==> src/rtl/booth_mult_n.sv <==
// booth_mult_n: sequential radix-2 Booth multiplier for signed or unsigned N-bit operands.
// Optional feature macro BOOTH_RESTART_EN: start_mul during RUN aborts and reloads the operation.
module booth_mult_n #(
  parameter int N = 3
) (
  input  logic           clk,
  input  logic           reset,
  input  logic           start_mul,
  input  logic           sgn,
  input  logic [N-1:0]   M_mult,
  input  logic [N-1:0]   Q_mult,
  output logic [2*N-1:0] Result_mul,
  output logic           fin,
  output logic           busy
);

  localparam int CW = $clog2(N + 2);

  typedef enum logic [1:0] {IDLE, RUN, DONE} state_t;

  state_t         state_q, state_d;
  logic [N+1:0]   a_q, a_d;
  logic [N+1:0]   m_q, m_d;
  logic [N:0]     q_q, q_d;
  logic           qm1_q, qm1_d;
  logic           sgn_q, sgn_d;
  logic [CW-1:0]  cnt_q, cnt_d;
  logic [2*N-1:0] result_q, result_d;
  logic           fin_q, fin_d;
  logic           busy_q, busy_d;

  logic [N+1:0]   a_sum;
  logic [N+1:0]   a_shift;
  logic [N:0]     q_shift;
  logic           qm1_shift;
  logic [2*N-1:0] product;
  logic           load;

  // One Booth recoding step followed by the arithmetic right shift of {A, Q, q(-1)}.
  always_comb begin
    case ({q_q[0], qm1_q})
      2'b01:   a_sum = a_q + m_q;
      2'b10:   a_sum = a_q - m_q;
      default: a_sum = a_q;
    endcase
    {a_shift, q_shift, qm1_shift} = {a_sum[N+1], a_sum, q_q};
  end

  // Signed mode runs one step fewer, so its product sits one bit higher in {A, Q}.
  assign product = sgn_q ? {a_q[N-1:0], q_q[N:1]} : {a_q[N-2:0], q_q};

`ifdef BOOTH_RESTART_EN
  assign load = start_mul && (state_q == IDLE || state_q == RUN);
`else
  assign load = start_mul && (state_q == IDLE);
`endif

  always_comb begin
    // NOTE: every _d defaults to its _q first, so no path through this block can infer a latch.
    state_d  = state_q;
    a_d      = a_q;
    m_d      = m_q;
    q_d      = q_q;
    qm1_d    = qm1_q;
    sgn_d    = sgn_q;
    cnt_d    = cnt_q;
    result_d = result_q;
    if (load) begin
      state_d = RUN;
      sgn_d   = sgn;
      m_d     = sgn ? {{2{M_mult[N-1]}}, M_mult} : {2'b00, M_mult};
      a_d     = '0;
      q_d     = {sgn & Q_mult[N-1], Q_mult};
      qm1_d   = 1'b0;
      cnt_d   = sgn ? CW'(N) : CW'(N + 1);
    end else begin
      case (state_q)
        RUN: begin
          if (cnt_q == '0) begin
            state_d  = DONE;
            result_d = product;
          end else begin
            a_d   = a_shift;
            q_d   = q_shift;
            qm1_d = qm1_shift;
            cnt_d = cnt_q - CW'(1);
          end
        end
        DONE:    state_d = IDLE;
        default: ;
      endcase
    end
    fin_d  = (state_d == DONE);
    busy_d = (state_d != IDLE);
  end

  always_ff @(posedge clk) begin
    // NOTE: non-blocking assignments keep every flop sampling pre-edge values regardless of order.
    if (reset) begin
      state_q  <= IDLE;
      a_q      <= '0;
      m_q      <= '0;
      q_q      <= '0;
      qm1_q    <= 1'b0;
      sgn_q    <= 1'b0;
      cnt_q    <= '0;
      result_q <= '0;
      fin_q    <= 1'b0;
      busy_q   <= 1'b0;
    end else begin
      state_q  <= state_d;
      a_q      <= a_d;
      m_q      <= m_d;
      q_q      <= q_d;
      qm1_q    <= qm1_d;
      sgn_q    <= sgn_d;
      cnt_q    <= cnt_d;
      result_q <= result_d;
      fin_q    <= fin_d;
      busy_q   <= busy_d;
    end
  end

  assign Result_mul = result_q;
  assign fin        = fin_q;
  assign busy       = busy_q;

endmodule

==> config.mk <==
export PLATFORM = asap7
export DESIGN_NAME = booth_mult_n
export DESIGN_NICKNAME = d
export VERILOG_FILES = /design/src/rtl/booth_mult_n.sv
export SDC_FILE = /design/constraint.sdc
export NUM_CORES = 1
export LEC_CHECK = 0
export BUFFER_PORTS_ARGS = -buffer_cell BUFx4_ASAP7_75t_R
export CORE_MARGIN = 1.2
export CORE_UTILIZATION = 24
export CORNER = BC
export DETAILED_ROUTE_END_ITERATION = 6
export PLACE_DENSITY = 0.53
export SLEW_MARGIN = 20
export SYNTH_ARGS = -nofsm -noshare
export SYNTH_HDL_FRONTEND = slang
export SYNTH_SLANG_ARGS = --single-unit
==> constraint.sdc <==
# times in ps, capacitances in fF
create_clock -name clk -period 245 [get_ports clk]
set_clock_uncertainty 20 [all_clocks]
set_input_delay 49 -clock clk [delete_from_list [all_inputs] [get_ports clk]]
set_output_delay 49 -clock clk [all_outputs]
set_load 10 [all_outputs]
=== Word-level counts from Yosys, hierarchy flattened ===
Index checks and enable logic that the tools add are counted.

* Mux-type cells: 13
* Reductions and logical operators: 9
* $add $sub $neg: 3
* Bitwise operators: 3
* Equality and inequality tests: 6

{| class="wikitable"
|+ Operators with widths
! kind !! number
|-
| $mux 3 || 4
|-
| $mux 4 || 3
|-
| $pmux 5 s2 || 1
|-
| $eq 2x2->1 const B || 3
|-
| $mux 6 || 1
|-
| $add 5x5->5 || 1
|-
| $mux 5 || 1
|-
| $sub 5x5->5 || 1
|-
| $eq 2x1->1 const B || 2
|-
| $mux 2 || 2
|-
| $pmux 2 s2 || 1
|-
| $reduce_and 2->1 || 2
|-
| $reduce_bool 2->1 || 2
|-
| $logic_not 3->1 || 1
|-
| $reduce_and 3->1 || 1
|-
| $sub 3x1->3 const B || 1
|-
| $logic_not 2->1 || 1
|-
| $ne 2x2->1 const B || 1
|-
| $not 1->1 || 2
|-
| $reduce_or 2->1 || 1
|-
| $and 1x1->1 || 1
|-
| $logic_and 1x1->1 || 1
|}

* Input bits: 10
* Register bits: 28
* Output and inout port bits: 8
* Logic and storage cells: 44

=== Depth between registers and ports, before layout ===
Gate-level depths: netlist (run 1).

* Word-level depth: 5
* Gate-level depth with buffers: 10
* Depth with buffers taken out: 10

=== Worst setup path after synthesis (run 1) ===
Ideal clock, no wire load.

* Path kind: flip-flop to flip-flop
* Start point: register q_q[0]
* End point: register a_q[2]
* Arrival time: 228.0 ps
* Setup time: 10.1 ps
* Path buffers: 0
* Stages on the path, launching flop included: 11
* Setup slack: -13.0 ps
* Period minus slack after synthesis: 258.0 ps
* Cells stage by stage: DFFHQNx1 -> INVx3 -> AO21x1 -> XOR2x2 -> FAx1 -> INVx2 -> FAx1 -> XNOR2x2 -> NAND2x1 -> XNOR2x2 -> OA211x2

* Cells in the longest elaborated chain, start to end: 2
* Elaborated cells on any way between the ends: 3
* Those cells by class: eq/ne: 2; mux: 1

{| class="wikitable"
|+ Ends and longest elaborated chain
! item !! line !! text
|-
| start, declared || 24 || <nowiki>logic [N:0] q_q, q_d;</nowiki>
|-
| start signal, assigned || 114 || <nowiki>q_q <= q_d;</nowiki>
|-
| $eq 2x2->1 / $eq 2x1->1 (equally long branches) || 41 || <nowiki>case ({q_q[0], qm1_q})</nowiki>
|-
| $pmux 5 s2 (*) || 41 ||
|-
| end signal, assigned || 101 || <nowiki>a_q <= '0;</nowiki>
|-
| end signal, assigned || 112 || <nowiki>a_q <= a_d;</nowiki>
|-
| end, declared || 22 || <nowiki>logic [N+1:0] a_q, a_d;</nowiki>
|}

Every way passes the cells marked *; elsewhere a longest branch is shown, timed or not.
A chain may end at the register's enable or synchronous reset.

=== Final worst setup path (run 1) ===
Same ends and word-level chain as after synthesis.

==> impl_metrics.env, run 1 <==
export IMPL_finalSetupViolCount=1
export IMPL_wl_m4_um=21
export IMPL_synth_compound_area_share_pct=28.3
export IMPL_num_antenna_cells=0
export IMPL_synth_area_leaders="DFFHQNx1 (37%), OA211x2 (9.3%), AOI211x1 (4.9%), NAND2x1 (4.9%), INVx1 (4.5%)"
export IMPL_cts_root_buf="BUFx2"
export IMPL_p_sw_share_pct=34.4
export IMPL_grt_overflow_total=0
export IMPL_hold_buffers=0
export IMPL_finalNetCount=202
export IMPL_cap_violations=0
export IMPL_post_synth_top_count_cell="DFFHQNx1"
export IMPL_io_buffer_count=17
export IMPL_routed_wl_um=376
export IMPL_m3WireLength_um=165
export IMPL_crit_path_end_kind="register"
export IMPL_syn_instance_count=162
export IMPL_hold_path_class="in -> reg"
export IMPL_fillers=414
export IMPL_combPwrFrac_pct=40.9
export IMPL_slew_headroom_pct=80.0
export IMPL_synthSimpleGateAreaFrac_pct=20.7
export IMPL_top_usage_layer="M2"
export IMPL_crit_fanout=2
export IMPL_synth_top_area_cell="DFFHQNx1"
export IMPL_drt_iter0_markers=58
export IMPL_postRouteAntennaNets=0
export IMPL_drt_m2_wl_um=176
export IMPL_switching_power_mw=0.183
export IMPL_holdPathStages=2
export IMPL_power_share_clock_pct=18.2
export IMPL_row_count=34
export IMPL_die_area_um2=140
export IMPL_status="finished, violations left"
export IMPL_drc=0
export IMPL_syn_area_um2=21.3
export IMPL_clk_pin_slew_ps=35
export IMPL_synth_seq_cells=27
export IMPL_fmax_mhz=4070
export IMPL_m4_usage_pct=1.50
export IMPL_synth_fa_ha_area_share_pct=2.54
export IMPL_dp_hpwl_um=304
export IMPL_grt_total_usage_pct=3.51
export IMPL_synth_top_cell_area_share_pct=37.0
export IMPL_regArea_um2=7.89
export IMPL_initial_core_util_pct=24.8
export IMPL_r2r_slack_ps=-0.8
export IMPL_cts_setup_buffers=0
export IMPL_clockBufferDepth=2
export IMPL_ys_warn_count=1
export IMPL_cts_tree="done"
export IMPL_area_delta_synth_final_pct=22.5
export IMPL_synth_commonest_cells="DFFHQNx1 (27), INVx1 (22), OA211x2 (17)"
export IMPL_drv_slew=0
export IMPL_synth_xor_xnor_area_share_pct=4.53
export IMPL_stdcell_area_um2=26.0
export IMPL_worstHoldStart="reset"
export IMPL_clock_sinks=27
export IMPL_timing_final_ws_setup_ps=-0.836
export IMPL_m3_usage_pct=6.22
export IMPL_tightest_slew_ps=64.1
export IMPL_wire_per_inst_um=1.46
export IMPL_first_pass_iters=2
export IMPL_ys_flop_type="DFFHQNx1"
export IMPL_syn_avg_cell_area_um2=0.131
export IMPL_start_kind="register"
export IMPL_final_layout_size_suffix_gt1_share_pct=45.5
export IMPL_path_class="reg -> reg"
export IMPL_vias_per_cell=5.61
export IMPL_hold_viol_final=0
export IMPL_irDropWorstVdd_v=0.00368
export IMPL_worstHoldEndpoint="cnt_q[2]$_SDFFE_PP0P_"
export IMPL_crit_required_ps=256
export IMPL_num_vias=1442
export IMPL_multi_input_area_um2=11.9
export IMPL_rsz0062_at_grt="yes"
export IMPL_yosysUniqueCellTypes=29
export IMPL_die_h_um=11.8
export IMPL_post_place_cells=253
export IMPL_r2r_end="a_q[2]$_SDFFE_PP0P_"
export IMPL_ys_seq_area_share_pct=37.0
export IMPL_h_tree_depth=1
export IMPL_routabilityCongestion=0.501
export IMPL_cts_repair_resized=0
export IMPL_p_total_mw=0.533
export IMPL_synth_comb_area_leader="compound AO/OA/AOI/OAI gates"
export IMPL_period_share_pct=100
export IMPL_reg2reg_depth=10
export IMPL_placed_area_um2=25.6
export IMPL_min_period_ps=246
export IMPL_clkLatencyLatePin_ps=39
export IMPL_leakage_nw=16.4
export IMPL_grt_pass1_vias=1379
export IMPL_p_per_area_nw_per_um2=20500
export IMPL_cts_buffers=3
export IMPL_power_internal_mw=0.350
export IMPL_seqPwrFrac_pct=40.9
export IMPL_grt_pass1_wl_um=640
export IMPL_grt_max_degree=17
export IMPL_m2_usage_pct=8.76
export IMPL_r2r_start="q_q[0]$_SDFFE_PP0P_"
export IMPL_failed_checks="negative setup slack"
export IMPL_core_area_um2=85.8
export IMPL_ios=18
export IMPL_async_reset_ff_share_pct=0
export IMPL_synth_nets=174
export IMPL_die_x_um=11.8
export IMPL_fin_cells=257
export IMPL_cp_arrival_ps=256
## sequential cells by signal (all words and copies together) (netlist names)
name / cells
Result_mul: 6
a_q: 4
busy: 1
cnt_q: 3
fin: 1
m_q: 4
q_q: 4
qm1_q: 1
sgn_q: 1
state_q: 2
## cell families after synthesis
logic type               Yosys count
AO/OA/AOI/OAI                     49
flip-flops                        27
adder cells (fa/ha/maj)            3
XOR/XNOR                           6
AND/OR/NAND/NOR                   48
buffers and inverters             29
## area by class of cell
cell class,count,share of cell area (%)
clock buffers,4,1.74
repair buffers,28,10.4
multi-input cells,106,45.8
inverters,24,4.20
flip-flops and latches,27,30.3
well taps,68,7.61
## stage by stage
step / hold slack (ps) / setup TNS [ps] / setup WS (ps) / utilization, %
finish: 11.2 / -0.836 / -0.836 / 30.4
CTS: 10.4 / -5.70 / -5.70 / 30.4
detailed placement: 20.2 / -5.69 / -5.69 / 29.8
global route: 9.36 / -13.8 / -12.4 / 30.4
global placement: 20.5 / -3.36 / -3.36 / 29.8
floorplan: 19.0 / -13.6 / -10.1 / -
## worst max path at each step
stage / depth (start not counted) / to / from
2_1_floorplan: 10 / a_q[2]$_SDFFE_PP0P_ / q_q[0]$_SDFFE_PP0P_
5_1_grt: 10 / a_q[2]$_SDFFE_PP0P_ / q_q[0]$_SDFFE_PP0P_
3_3_place_gp: 10 / a_q[2]$_SDFFE_PP0P_ / q_q[0]$_SDFFE_PP0P_
3_5_place_dp: 10 / a_q[2]$_SDFFE_PP0P_ / q_q[0]$_SDFFE_PP0P_
6_report: 10 / a_q[2]$_SDFFE_PP0P_ / q_q[0]$_SDFFE_PP0P_
4_1_cts: 10 / a_q[2]$_SDFFE_PP0P_ / q_q[0]$_SDFFE_PP0P_
## placed cells by master, fill, tap and decap left out
cell and count:
AO22x1 1, DFFHQNx1 26, OAI21x1 1, MAJx2 1, AO21x1 6, AND3x1 6, NOR2x1 9, BUFx3 11
OR3x4 1, XNOR2x2 4, OR4x1 1, AO222x2 1, BUFx2 3, OA222x2 2, FAx1 2, OR2x2 8
DFFHQNx2 1, BUFx12 1, INVx1 22, AND2x2 6, INVx3 1, XOR2x2 2, BUFx4 17, OA21x2 8
NAND2x1 12, AO22x2 1, INVx2 1, OAI22x1 1, OA211x2 17, AOI211x1 6, NAND3x1 2, AOI21x1 5
OR3x1 3
## routing by layer
| layer | share of wire [%] | up-vias |
|---|---|---|
| M7 | 0 | - |
| M6 | 0 | 0 |
| M5 | 3.2 | 0 |
| M4 | 5.6 | 12 |
| M3 | 44 | 41 |
| M2 | 47 | 784 |
| M1 | - | 605 |
## power by group through the flow
| stage | Combinational [mW] | Clock [mW] | Sequential, mW |
|---|---|---|---|
| final | 0.218 | 0.0967 | 0.218 |
| after global routing | 0.228 | 0.103 | 0.220 |
| after CTS | 0.220 | 0.0989 | 0.218 |
| after detailed placement | 0.219 | 0 | 0.225 |
| after global placement | 0.218 | 0 | 0.225 |
| after floorplan | 0.176 | 0 | 0.225 |
## worst max-delay path, stage by stage, from the launching register on
cell and delay (ps):
DFFHQNx2 51, INVx3 7, AO21x1 14, XOR2x2 21, FAx1 19, INVx2 12, FAx1 18, XNOR2x2 29
NAND2x1 8, XNOR2x2 22, OA211x2 18
## repair_timing
action / CTS / global route
endpoints found under the setup margin: 1 / 2
gates cloned: 0 / 0
pin swaps: 2 / 2
(Power assumes the default switching activity.)
==> run 2, diff against run 1 <==
==> constraint.sdc (replaced) <==
# times in ps, capacitances in fF
create_clock -name clk -period 245 [get_ports clk]
set_clock_uncertainty 20 [all_clocks]
set_input_delay 36.75 -clock clk [delete_from_list [all_inputs] [get_ports clk]]
set_output_delay 36.75 -clock clk [all_outputs]
set_load 10 [all_outputs]
==> run 2 against run 1 <==
Against the previous run: the run still ends with negative setup slack unresolved; hold slack lost 7.1 ps; utilization grew 0.25 points; count of clock-buffer cells in the layout is the same; final cell count grew 1.2%; setup slack lost 0.58 ps; die area is the same; clock power is essentially flat; sequential cell count is the same; sequential share of layout area shrank 0.25 points; non-clock buffer count grew 3; largest power group is now combinational cells.
==> impl_metrics.env, run 2 (synthesis gave the netlist of run 1 again) <==
export IMPL_vias_per_cell=5.57
export IMPL_cp_top_family="XOR/XNOR gates"
export IMPL_min_period_ps=246
export IMPL_r2r_end="a_q[2]$_SDFFE_PP0P_"
export IMPL_drt_m2_wl_um=181
export IMPL_crit_fanout=2
export IMPL_cp_arrival_ps=257
export IMPL_ios=18
export IMPL_clockBufferDepth=2
export IMPL_num_vias=1447
export IMPL_dp_hpwl_um=304
export IMPL_row_count=34
export IMPL_finalSetupViolCount=1
export IMPL_irDropWorstVdd_v=0.00369
export IMPL_grt_max_degree=17
export IMPL_wl_m4_um=19
export IMPL_die_h_um=11.8
export IMPL_p_per_area_nw_per_um2=20300
export IMPL_failed_checks="negative setup slack"
export IMPL_final_layout_size_suffix_gt1_share_pct=46.4
export IMPL_routed_wl_um=377
export IMPL_path_class="reg -> reg"
export IMPL_top_layer_used="M5"
export IMPL_hold_path_class="in -> reg"
export IMPL_clkLatencyLatePin_ps=39
export IMPL_holdPathStages=3
export IMPL_rsz0062_at_grt="yes"
export IMPL_period_share_pct=101
export IMPL_cts_root_buf="BUFx2"
export IMPL_die_area_um2=140
export IMPL_grt_total_usage_pct=3.51
export IMPL_mostFrequentLayoutCells="DFFHQNx1 (26), INVx1 (22), OA211x2 (17), BUFx4 (17), NAND2x1 (12)"
export IMPL_core_area_um2=85.8
export IMPL_post_place_ws_ps=-5.69
export IMPL_io_buffer_count=17
export IMPL_cts_setup_buffers=0
export IMPL_postRouteAntennaNets=0
export IMPL_hold_viol_final=0
export IMPL_wire_per_inst_um=1.45
export IMPL_crit_path_end_kind="register"
export IMPL_crit_required_ps=255
export IMPL_reg2reg_depth=10
export IMPL_worstHoldEndpoint="busy$_SDFF_PP0_"
export IMPL_r2r_start="q_q[0]$_SDFFE_PP0P_"
export IMPL_leakage_nw=16.5
export IMPL_worstHoldStart="start_mul"
export IMPL_critPathMaxStageDelay_ps=51
export IMPL_timing_final_ws_setup_ps=-1.42
export IMPL_path_cells="INVx3, AO21x1, XOR2x2, FAx1, INVx2, FAx1, XNOR2x2, NAND2x1, XNOR2x2, OA211x2"
export IMPL_grt_pass1_vias=1394
export IMPL_cts_repair_resized=0
export IMPL_final_common_cell="DFFHQNx1"
export IMPL_r2r_slack_ps=-1
export IMPL_status="finished, violations left"
export IMPL_stdcell_area_um2=26.3
export IMPL_area_delta_synth_final_pct=23.5
export IMPL_start_kind="register"
export IMPL_fmax_mhz=4060
export IMPL_placed_area_um2=25.6
export IMPL_slew_headroom_pct=80.1
export IMPL_die_x_um=11.8
export IMPL_drc=0
export IMPL_clk_pin_slew_ps=35
export IMPL_m3WireLength_um=166
export IMPL_first_pass_iters=2
export IMPL_cts_tree="done"
export IMPL_grt_overflow_total=0
export IMPL_finalNetCount=205
export IMPL_cap_violations=0
export IMPL_path_buf_inv=2
export IMPL_p_total_mw=0.534
export IMPL_tightest_slew_ps=63.6
export IMPL_crit_slowest_cell="DFFHQNx2"
export IMPL_initial_core_util_pct=24.8
export IMPL_drv_slew=0
export IMPL_drt_iter0_markers=46
export IMPL_clock_sinks=27
export IMPL_num_antenna_cells=0
export IMPL_grt_pass1_wl_um=642
export IMPL_largest_reg_flops=6
export IMPL_h_tree_depth=1
export IMPL_cts_buffers=3
export IMPL_routabilityCongestion=0.501
-- run 2: per-layer routing --
metal / track usage, % / up-vias
M7: 0 / -
M5: 0.658 / 0
M2: 8.74 / 774
M4: 1.50 / 12
M3: 6.30 / 50
M6: 0 / 0
M1: - / 611
-- run 2: worst min-delay path, stage by stage --
cell,delay (ps)
BUFx4,16
NAND2x1,13
AOI21x1,9
-- run 2: repair_timing --
action	in CTS	in global routing
hold buffers	2	1
endpoints found under the setup margin	1	2
pin swaps	2	2
hold endpoints to repair	3	1
-- run 2: final cells by class --
cell class	count	area [um2]
fillers	415	59.5
multi-input cells	106	11.9
flip-flops and latches	27	7.89
repair buffers	31	2.92
well taps	68	1.98
inverters	24	1.09
clock buffers	4	0.452
-- run 2: worst max-delay path by stage --
stage | startpoint | end | slack, ps | cells past startpoint
global placement | q_q[0]$_SDFFE_PP0P_ | a_q[2]$_SDFFE_PP0P_ | -3 | 10
finish | q_q[0]$_SDFFE_PP0P_ | a_q[2]$_SDFFE_PP0P_ | -1 | 10
floorplan | q_q[0]$_SDFFE_PP0P_ | a_q[2]$_SDFFE_PP0P_ | -10 | 10
detailed placement | q_q[0]$_SDFFE_PP0P_ | a_q[2]$_SDFFE_PP0P_ | -6 | 10
CTS | q_q[0]$_SDFFE_PP0P_ | a_q[2]$_SDFFE_PP0P_ | -6 | 10
global route | q_q[0]$_SDFFE_PP0P_ | a_q[2]$_SDFFE_PP0P_ | -12 | 10
-- run 2: stage by stage --
step           hold WS, ps  utilization [%]  cells  TNS [ps]
4_1_cts              0.625             30.5    259     -5.70
6_report              4.13             30.6    260     -1.42
5_1_grt               2.28             30.6    260     -13.8
3_5_place_dp          20.2             29.8    253     -5.69
2_1_floorplan         19.0                -    162     -13.6
3_3_place_gp          20.5             29.8    253     -3.36
-- run 2: power breakdown --
part	switching, mW	leakage (nW)	internal [mW]
Clock	0.0521	0.359	0.0447
Sequential	0.0200	4.43	0.198
Combinational	0.111	11.7	0.107
